--- src/rtl/hazard_ctl.sv ---
// Pipeline hazard controller: EX/MA destination tracking, registered EX forward selects, load-use and mul/div stalls.
// Define HAZARD_FWD_EN to enable forwarding; otherwise any in-flight producer stalls until it reaches WB.
module hazard_ctl #(
   parameter int MD_LAT          = 32,
   parameter int MUX_FWD_RF_NBIT = 2
) (
   input  logic                       clk,
   input  logic                       rst,
   input  logic                       id_valid,
   input  logic [4:0]                 id_rs,
   input  logic [4:0]                 id_rt,
   input  logic                       id_use_rs,
   input  logic                       id_use_rt,
   input  logic [4:0]                 id_wreg,
   input  logic                       id_wen,
   input  logic                       id_is_load,
   input  logic                       id_is_md,
   input  logic                       id_md_read,
   input  logic                       ex_flush,
   output logic                       stall_if_id,
   output logic                       bubble_ex,
   output logic [MUX_FWD_RF_NBIT-1:0] mux_fwd_rf_a,
   output logic [MUX_FWD_RF_NBIT-1:0] mux_fwd_rf_b,
   output logic                       md_busy
);

   localparam int CW = $clog2(MD_LAT + 1);
   localparam logic [CW-1:0] MD_INIT = CW'(MD_LAT);
   localparam logic [MUX_FWD_RF_NBIT-1:0] MUX_FWD_RF_NORM = MUX_FWD_RF_NBIT'(0);

   // A producer already in WB is covered by the register file write-through, so only EX and MA are tracked.
   logic          ex_v, ex_wen, ex_ld;
   logic [4:0]    ex_wreg;
   logic          ma_v, ma_wen;
   logic [4:0]    ma_wreg;
   logic [CW-1:0] md_cnt;

   logic hz_en, issue;
   logic ex_hit_rs, ex_hit_rt, ma_hit_rs, ma_hit_rt;
   logic data_stall, md_stall;

   assign hz_en = id_valid & ~ex_flush;

   assign ex_hit_rs = ex_v & ex_wen & (ex_wreg == id_rs) & (id_rs != 5'd0) & id_use_rs;
   assign ex_hit_rt = ex_v & ex_wen & (ex_wreg == id_rt) & (id_rt != 5'd0) & id_use_rt;
   assign ma_hit_rs = ma_v & ma_wen & (ma_wreg == id_rs) & (id_rs != 5'd0) & id_use_rs;
   assign ma_hit_rt = ma_v & ma_wen & (ma_wreg == id_rt) & (id_rt != 5'd0) & id_use_rt;

   assign md_busy  = (md_cnt != '0);
   assign md_stall = hz_en & md_busy & (id_is_md | id_md_read);

`ifdef HAZARD_FWD_EN
   localparam logic [MUX_FWD_RF_NBIT-1:0] MUX_FWD_RF_TMP = MUX_FWD_RF_NBIT'(1);
   localparam logic [MUX_FWD_RF_NBIT-1:0] MUX_FWD_RF_DAT = MUX_FWD_RF_NBIT'(2);

   assign data_stall = hz_en & ex_ld & (ex_hit_rs | ex_hit_rt);

   function automatic logic [MUX_FWD_RF_NBIT-1:0] fwd_sel(input logic ex_hit, input logic ma_hit);
      if (ex_hit)
         return MUX_FWD_RF_TMP;
      else if (ma_hit)
         return MUX_FWD_RF_DAT;
      else
         return MUX_FWD_RF_NORM;
   endfunction

   always_ff @(posedge clk) begin
      if (rst) begin
         mux_fwd_rf_a <= MUX_FWD_RF_NORM;
         mux_fwd_rf_b <= MUX_FWD_RF_NORM;
      end else if (issue) begin
         mux_fwd_rf_a <= fwd_sel(ex_hit_rs, ma_hit_rs);
         mux_fwd_rf_b <= fwd_sel(ex_hit_rt, ma_hit_rt);
      end else begin
         mux_fwd_rf_a <= MUX_FWD_RF_NORM;
         mux_fwd_rf_b <= MUX_FWD_RF_NORM;
      end
   end
`else
   logic [1:0] unused_ld;

   // Without forwarding a load is no different from any other producer.
   assign unused_ld    = {id_is_load, ex_ld};
   assign data_stall   = hz_en & (ex_hit_rs | ex_hit_rt | ma_hit_rs | ma_hit_rt);
   assign mux_fwd_rf_a = MUX_FWD_RF_NORM;
   assign mux_fwd_rf_b = MUX_FWD_RF_NORM;
`endif

   assign stall_if_id = data_stall | md_stall;
   assign bubble_ex   = stall_if_id;
   assign issue       = hz_en & ~stall_if_id;

   always_ff @(posedge clk) begin
      if (rst) begin
         ex_v    <= 1'b0;
         ex_wen  <= 1'b0;
         ex_ld   <= 1'b0;
         ex_wreg <= '0;
         ma_v    <= 1'b0;
         ma_wen  <= 1'b0;
         ma_wreg <= '0;
      end else begin
         ma_v    <= ex_v;
         ma_wen  <= ex_wen;
         ma_wreg <= ex_wreg;
         ex_v    <= issue;
         ex_wen  <= issue & id_wen;
         ex_ld   <= issue & id_is_load;
         ex_wreg <= issue ? id_wreg : '0;
      end
   end

   always_ff @(posedge clk) begin
      if (rst)
         md_cnt <= '0;
      else if (issue & id_is_md)
         md_cnt <= MD_INIT;
      else if (md_cnt != '0)
         md_cnt <= md_cnt - CW'(1);
   end

endmodule

--- config.mk ---
export PLATFORM = ihp-sg13g2
export DESIGN_NAME = hazard_ctl
export DESIGN_NICKNAME = d
export VERILOG_FILES = /design/src/rtl/hazard_ctl.sv
export SDC_FILE = /design/constraint.sdc
export NUM_CORES = 1
export LEC_CHECK = 0
export ABC_AREA = 1
export BUFFER_PORTS_ARGS = -buffer_cell sg13g2_buf_2
export CAP_MARGIN = 20
export CORE_MARGIN = 20
export CORE_UTILIZATION = 45
export DETAILED_ROUTE_END_ITERATION = 8
export GPL_ROUTABILITY_DRIVEN = 0
export GPL_TIMING_DRIVEN = 1
export HOLD_SLACK_MARGIN = 0.1
export PLACE_DENSITY = 0.82
export SKIP_CTS_REPAIR_TIMING = 1
export SLEW_MARGIN = 20
export SYNTH_ARGS = -nofsm -noshare
export SYNTH_HDL_FRONTEND = slang
export SYNTH_SLANG_ARGS = --single-unit
--- constraint.sdc ---
create_clock -name clk -period 1.99 [get_ports clk]
set_input_delay 0.0995 -clock clk [delete_from_list [all_inputs] [get_ports clk]]
set_output_delay 0.0995 -clock clk [all_outputs]
set_load 0.01 [all_outputs]
# Word level (Yosys, flattened, before mapping)
# Cells that the tools add are included.
[totals]
ff_bits = 20
in_bits = 25
wordCells = 50
[op_classes]
addsub = 1
n_eq_ne = 4
mux = 2
bitwise_logic = 29
n_reduce_logical = 6
[op_table]
columns = ["operator", "count"]
rows = [
  ["$and 1x1->1", 21],
  ["$eq 5x5->1", 4],
  ["$mux 6", 2],
  ["$reduce_bool 5->1", 2],
  ["$reduce_bool 6->1", 1],
  ["$sub 6x1->6 const B", 1],
  ["$or 1x1->1", 5],
  ["$reduce_or 2->1", 2],
  ["$not 1->1", 3],
  ["$reduce_bool 2->1", 1],
]

# Longest topological paths before layout
# Gate-level depths: netlist of run 1.
[logic_depth]
ltp_word = 13
depth_mapped = 10

# Worst setup path after synthesis of run 1
# Ideal clock, no wire load.
[synth_timing]
path_kind = "flip-flop to flip-flop"
startpoint = "register md_cnt[0]"
endpoint = "register ex_wen"
setup_ns = 0.117
arrival_ns = 0.927
required_ns = 1.873
setup_slack_ns = 0.946
path_stages_with_launch = 11
period_less_slack_ns = 1.044
cell_sequence = "dfrbpq_1 -> nor3_2 -> nand2b_2 -> nor2_2 -> nand2_2 -> inv_2 -> nor2_2 -> a21oi_2 -> nand3_1 -> nor2_2 -> and2_1"
[synth_via]
elab_chain_len = 7
[synth_rtl]
columns = ["element", "line_no", "text"]
rows = [
  ["start, declared", "36", "logic [CW-1:0] md_cnt;"],
  ["start signal, assigned", "119", "md_cnt <= md_cnt - CW'(1);"],
  ["$reduce_bool 6->1", "49", "assign md_busy = (md_cnt != '0);"],
  ["net md_busy", "24", "output logic md_busy"],
  ["$and 1x1->1 (2 in a row)", "50", "assign md_stall = hz_en & md_busy & (id_is_md | id_md_read);"],
  ["$or 1x1->1", "89", "assign stall_if_id = data_stall | md_stall;"],
  ["$not 1->1", "91", "assign issue = hz_en & ~stall_if_id;"],
  ["$and 1x1->1", "91", ""],
  ["$and 1x1->1", "107", "ex_wen <= issue & id_wen;"],
  ["end signal, assigned", "107", ""],
  ["end, declared", "32", "logic ex_v, ex_wen, ex_ld;"],
]
# The timed path passes the listed nets, and every way through them passes these cells.
# A chain may end at the register's enable or synchronous reset.

# Worst setup path in the final report of run 1
[layout_timing]
startpoint = "register md_cnt[0]"
endpoint = "output port bubble_ex"
[layout_via]
elab_chain_len = 4
[layout_rtl]
columns = ["element", "line_no", "text"]
rows = [
  ["$reduce_bool 6->1", "49", ""],
  ["$and 1x1->1 (2 in a row)", "50", ""],
  ["$or 1x1->1", "89", ""],
  ["end, declared", "21", "output logic bubble_ex,"],
]
# No other way between the ends.

==> impl_metrics.toml, run 1 <==
[timing]
max_clock_freq_mhz = 789
finalSetupViolCount = 0
tightest_slew_ns = 0.183
drv_fanout = 0
period_needed_ns = 1.27
rsz0062_at_grt = "no"
hold_viol = 0
holdWs_ns = 0.113
maxSlewHeadroom_pct = 92.7
period_share_pct = 63.7
tns_ns = 0
final_max_slew_viol_count = 0
worst_clock_skew_ns = 0.00787

[setup_path]
r2r_cells = 10
path_delay_family = "simple AND/OR/NAND/NOR gates"
slowest_stage = "dfrbpq_1"
cp.buffers_inverters = 2
rr_startpoint = "md_cnt[0]"
crit_path_start_kind = "flip-flop"
crit_fanout = 3
setup.worst_path.start = "md_cnt[0]"
crit_end = "bubble_ex"
cp.required_ns = 1.89
cp_num_cells = 10
crit_chain = "nor3_2, nand2b_2, nor2_2, nand2_2, inv_2, nor2_2, a21oi_2, nand2_1, and2_1, buf_2"
r2r_slack_ns = 0.76
worstReg2RegEnd = "ex_wreg[0]"
crit_arrival_ns = 1.17
crit_top_cell = "nor2_2"
critPathCaptureType = "output pin"
crit_path_max_incr_delay_ns = 0.21
crit_type = "flip-flop to output pin"

[cells_and_area]
antennaDiodeCount = 0
drive_gt1_share_pct = 20.5
finalNetCount = 222
fill_cells = 235
final_common_cell = "buf_2"
synthToLayoutAreaGrowth_pct = 25.0
final_cell_mix = "buf_2, nand2_1, nor2_1, dfrbpq_1, tiehi"

[global_route]
grt.overflow.total = 0
grt_pass1_vias = 948
grt_pass1_wl_microns = 5850
track_usage_pct = 4.95
grt_start_max_net_pins = 9
antenna_found_initial = 0

[power]
irDropWorstVdd_mv = 6.31
pwr-share-clk_pct = 13.4
p_sw_uw = 221
powerDensity_nw_per_um2 = 381
p_leak_nw = 122
p_comb_share_pct = 22.9
swShare_pct = 22.7
seqPwrFrac_pct = 63.7
internal-power_uw = 754

[die]
rows = 17
core-area_sq_um = 4320
tap_cells = 0
die-width_microns = 107
die_height_microns = 107
start_util_pct = 47.4
pin_count = 32
die_area_sq_um = 11500

[route]
metal2Wirelength_microns = 2320
drc_errors = 0
wl_metal4_microns = 150
dr.pass1.iters = 4
routed-wl-metal3_microns = 1400
final_antenna_net_count = 0
drtIter0Drc = 114
vias = 971
via_per_inst = 4.98
post_drt_wl_per_cell_microns = 19.8
routed_wl_microns = 3870

[logic_synthesis]
synth.avg_cell_area_sq_um = 14.6
synth_top_area_share_pct = 47.8
ys_ff_latch = 20
ys_types = 25
synth_seq_area_share_pct = 47.8
synth_area_leaders = "dfrbpq_1, nand2_1, nor2_1"
ys.flop_type = "dfrbpq_1"
syn_inst = 140
synthDominantAreaCellType = "dfrbpq_1"
synth_warnings = 1
syn_area_sq_um = 2050

[placed_design]
dp_hpwl_microns = 3240
place.port_buffers = 26

[cts]
cts-buffers-inserted = 5
root_buffer = "buf_2"
clock_path_buffers = 2
clkLatencyLatePin_ns = 0.19
clock-sinks = 20
h-tree-depth = 2
clkTransAtPathRegs_ns = 0.06
cts_tree = "done"

[flow_run]
timing.max_cap.violations = 0

[run_status]
status = "completed"

[min_path]
holdCritPathClass = "input port to flip-flop"
## cell usage after synthesis (all sizes together) (2+ instances only)
cell / count
a21oi: 5
and2: 7
buf: 6
dfrbpq: 20
inv: 13
nand2: 24
nand2b: 4
nand3: 3
nor2: 23
nor2b: 9
nor3: 4
nor4: 2
o21ai: 3
xnor2: 7
xor2: 7
## flip-flops by register name (all words and copies together), names as in the netlist
| signal | count |
|---|---|
| ex_wen | 1 |
| ex_wreg | 5 |
| ma_wen | 1 |
| ma_v | 1 |
| ma_wreg | 5 |
| md_cnt | 6 |
| ex_v | 1 |
## metal layers
metal | share of wire, % | up-vias | track usage (%)
Metal1 | - | 530 | -
Metal3 | 36 | 22 | 6.24
Metal5 | 0 | - | 0
Metal2 | 60 | 419 | 14.5
Metal4 | 3.9 | 0 | 0.173
## power by group through the flow
stage / combinational, mW / sequential [mW] / clock, mW
after global routing: 0.248 / 0.623 / 0.152
after CTS: 0.215 / 0.621 / 0.138
after floorplan: 0.155 / 0.623 / 0
final: 0.223 / 0.621 / 0.130
after global placement: 0.202 / 0.626 / 0
after detailed placement: 0.214 / 0.630 / 0
## worst reg2reg max path: stages (launching register included)
cell	delay, ns
dfrbpq_1	0.21
nor3_2	0.14
nand2b_2	0.10
nor2_2	0.08
nand2_2	0.07
inv_2	0.05
nor2_2	0.03
a21oi_2	0.08
nand3_1	0.11
nor2_2	0.14
and2_1	0.12
## cell families (layout without fill, tap and decap cells)
kind of cell	after synthesis	in the layout	synth area share [%]
compound gates	8	8	3.81
flops	20	20	47.8
simple gates	77	77	31.7
other cells	2	24	0.709
buf+inv	19	52	6.02
xor+xnor	14	14	9.92
## worst min path at each step
stage / start / end / depth (start not counted)
2_1_floorplan: id_wen / ex_wen / 1
3_3_place_gp: rst / md_cnt[5] / 2
3_5_place_dp: rst / md_cnt[5] / 2
4_1_cts: rst / md_cnt[5] / 2
5_1_grt: id_is_md / md_cnt[5] / 3
6_report: id_is_md / md_cnt[5] / 3
## stage by stage
step                area, sq um  std cells  worst slack (ns)  utilization (%)  power, mW
floorplan                  2210        162             0.946                -      0.779
global placement           2400        183             0.840             55.6      0.828
detailed placement         2400        183             0.770             55.6      0.844
CTS                        2450        188             0.702             56.6      0.973
global route               2560        195             0.609             59.3       1.02
finish                     2560        195             0.722             59.3      0.975
## layout make-up
type                    instances  area (sq um)  share of cell area, %
clock buffers                   5          45.4                   1.77
inverters                      13          72.6                   2.83
multi-input cells              99           931                   36.4
flip-flops and latches         20           980                   38.3
tie cells                      24           174                   6.80
repair buffers                 34           357                   14.0
Power figures use the tool's default switching activity.
==> inputs of run 2 (changes only) <==
==> constraint.sdc (replaced) <==
create_clock -name clk -period 1.2 [get_ports clk]
set_input_delay 0.06 -clock clk [delete_from_list [all_inputs] [get_ports clk]]
set_output_delay 0.06 -clock clk [all_outputs]
set_load 0.01 [all_outputs]
==> run 2 against run 1 <==
Compared with the run above: register-to-register slack worse by 0.73 ns; via count rose by 6.0%; clock power increased by 65%; core utilization increased by 2.6 points; sequential cell count unchanged; worst setup slack got worse by 0.71 ns; clock skew about the same; non-clock buffer count grew 9; wire length rose by 4.5%; critical path depth unchanged.
==> impl_metrics.toml, run 2 (synthesis gave the netlist of run 1 again) <==
[route]
final_antenna_net_count = 0
vias = 1029
dr.pass1.iters = 4
drc_errors = 0
drtIter0Drc = 61
via_per_inst = 5.04
routed_wl_microns = 4040
post_drt_wl_per_cell_microns = 19.8

[setup_path]
cp.required_ns = 1.14
crit_arrival_ns = 1.13
crit_fanout = 3
crit_type = "flip-flop to output pin"
critPathCaptureType = "output pin"
crit_path_start_kind = "flip-flop"

[timing]
worst_clock_skew_ns = 0.00746
period_share_pct = 98.9
max_clock_freq_mhz = 842
finalSetupViolCount = 0
tightest_slew_ns = 0.182
drv_fanout = 0
maxSlewHeadroom_pct = 92.7
hold_viol = 0
period_needed_ns = 1.19
final_max_slew_viol_count = 0
rsz0062_at_grt = "yes"

[run_status]
status = "completed"

[cells_and_area]
largest_register_ffs = 6
fill_cells = 223
final_cell_area_sq_um = 2670
finalNetCount = 231
final_common_cell = "buf_2"
reg_top3 = "md_cnt (6), ex_wreg (5), ma_wreg (5)"
final_cell_count_no_fill = 204
synthToLayoutAreaGrowth_pct = 30.6
drive_gt1_share_pct = 26.5
final_cell_mix = "buf_2, tiehi, nor2_1"
top_register = "md_cnt"
antennaDiodeCount = 0

[die]
pin_count = 32
die-width_microns = 107
tap_cells = 0
rows = 17
die_height_microns = 107
start_util_pct = 47.4
core-area_sq_um = 4320
die_area_sq_um = 11500

[power]
irDropWorstVdd_mv = 14.6
internal-power_mw = 1.29
p_leak_nw = 118
p_comb_share_pct = 25.5
p_sw_uw = 381
swShare_pct = 22.7
powerDensity_nw_per_um2 = 626
seqPwrFrac_pct = 61.7
pwr-share-clk_pct = 12.8

[global_route]
grt_start_max_net_pins = 8
antenna_found_initial = 0
grt_pass1_wl_microns = 5950
grt_pass1_vias = 970
grt.overflow.total = 0
track_usage_pct = 4.85

[cts]
clock_path_buffers = 2
root_buffer = "buf_2"
cts_tree = "done"
h-tree-depth = 2
cts-buffers-inserted = 5
clkLatencyLatePin_ns = 0.19
clkTransAtPathRegs_ns = 0.06
clock-sinks = 20

[placed_design]
place.port_buffers = 26
dp_cells = 183
placed_cell_area_sq_um = 2400
dp_hpwl_microns = 3260

[flow_run]
timing.max_cap.violations = 0

[min_path]
holdCritPathClass = "input port to flip-flop"
## run 2: cell types whose count changed in the layout (fill, tap and decap cells not counted), sizes merged
cell,previous run,this run
buf,32,40
dlygate4sd3,7,8
## run 2: power by group through the flow
stage	combinational [mW]	clock (mW)	sequential, mW
2_1_floorplan	0.257	0	1.03
3_3_place_gp	0.333	0	1.04
3_5_place_dp	0.348	0	1.04
4_1_cts	0.351	0.220	1.03
5_1_grt	0.471	0.244	1.04
6_report	0.427	0.214	1.03
## run 2: metrics by stage
step	power (mW)	hold WS, ns	util, %	setup WS, ns	setup TNS, ns
final	1.67	0.131	61.9	0.0127	0
after detailed placement	1.39	0.212	55.6	0.0264	0
after global routing	1.75	0.136	61.9	-0.0580	-0.449
after floorplan	1.29	0.151	-	0.156	0
after global placement	1.37	0.211	55.6	0.0708	0
after CTS	1.60	0.00280	56.6	0.00381	0
## run 2: routing by layer
layer / routed length, microns / track usage [%]
Metal5: 0 / 0
Metal4: 212 / 0
Metal3: 1440 / 6.02
Metal2: 2390 / 14.5
## run 2: area by class of cell
cell class | instances | area [sq um] | share of cell area [%]
Inverter | 13 | 76.2 | 2.85
Clock buffer | 5 | 45.4 | 1.70
Multi-Input combinational cell | 99 | 958 | 35.8
Timing Repair Buffer | 43 | 432 | 16.1
Sequential cell | 20 | 989 | 37.0
Tie cell | 24 | 174 | 6.51
## run 2: final timing paths
kind              from    endpoint  slack [ns]  cells past startpoint
max reg2reg  md_cnt[0]  ex_wreg[4]        0.03                     10
max          md_cnt[0]   bubble_ex        0.01                     10
min           ex_flush   md_cnt[5]        0.13                      4
min reg2reg       ex_v        ma_v        0.28                      1
## run 2: critical path: stages (launching register included)
cell	delay [ns]
dfrbpq_2	0.20
nor3_2	0.11
nand2b_2	0.09
nor2_2	0.08
nand2_2	0.06
inv_2	0.04
nor2_2	0.03
a21oi_2	0.08
nand2_1	0.06
and2_1	0.08
buf_2	0.09
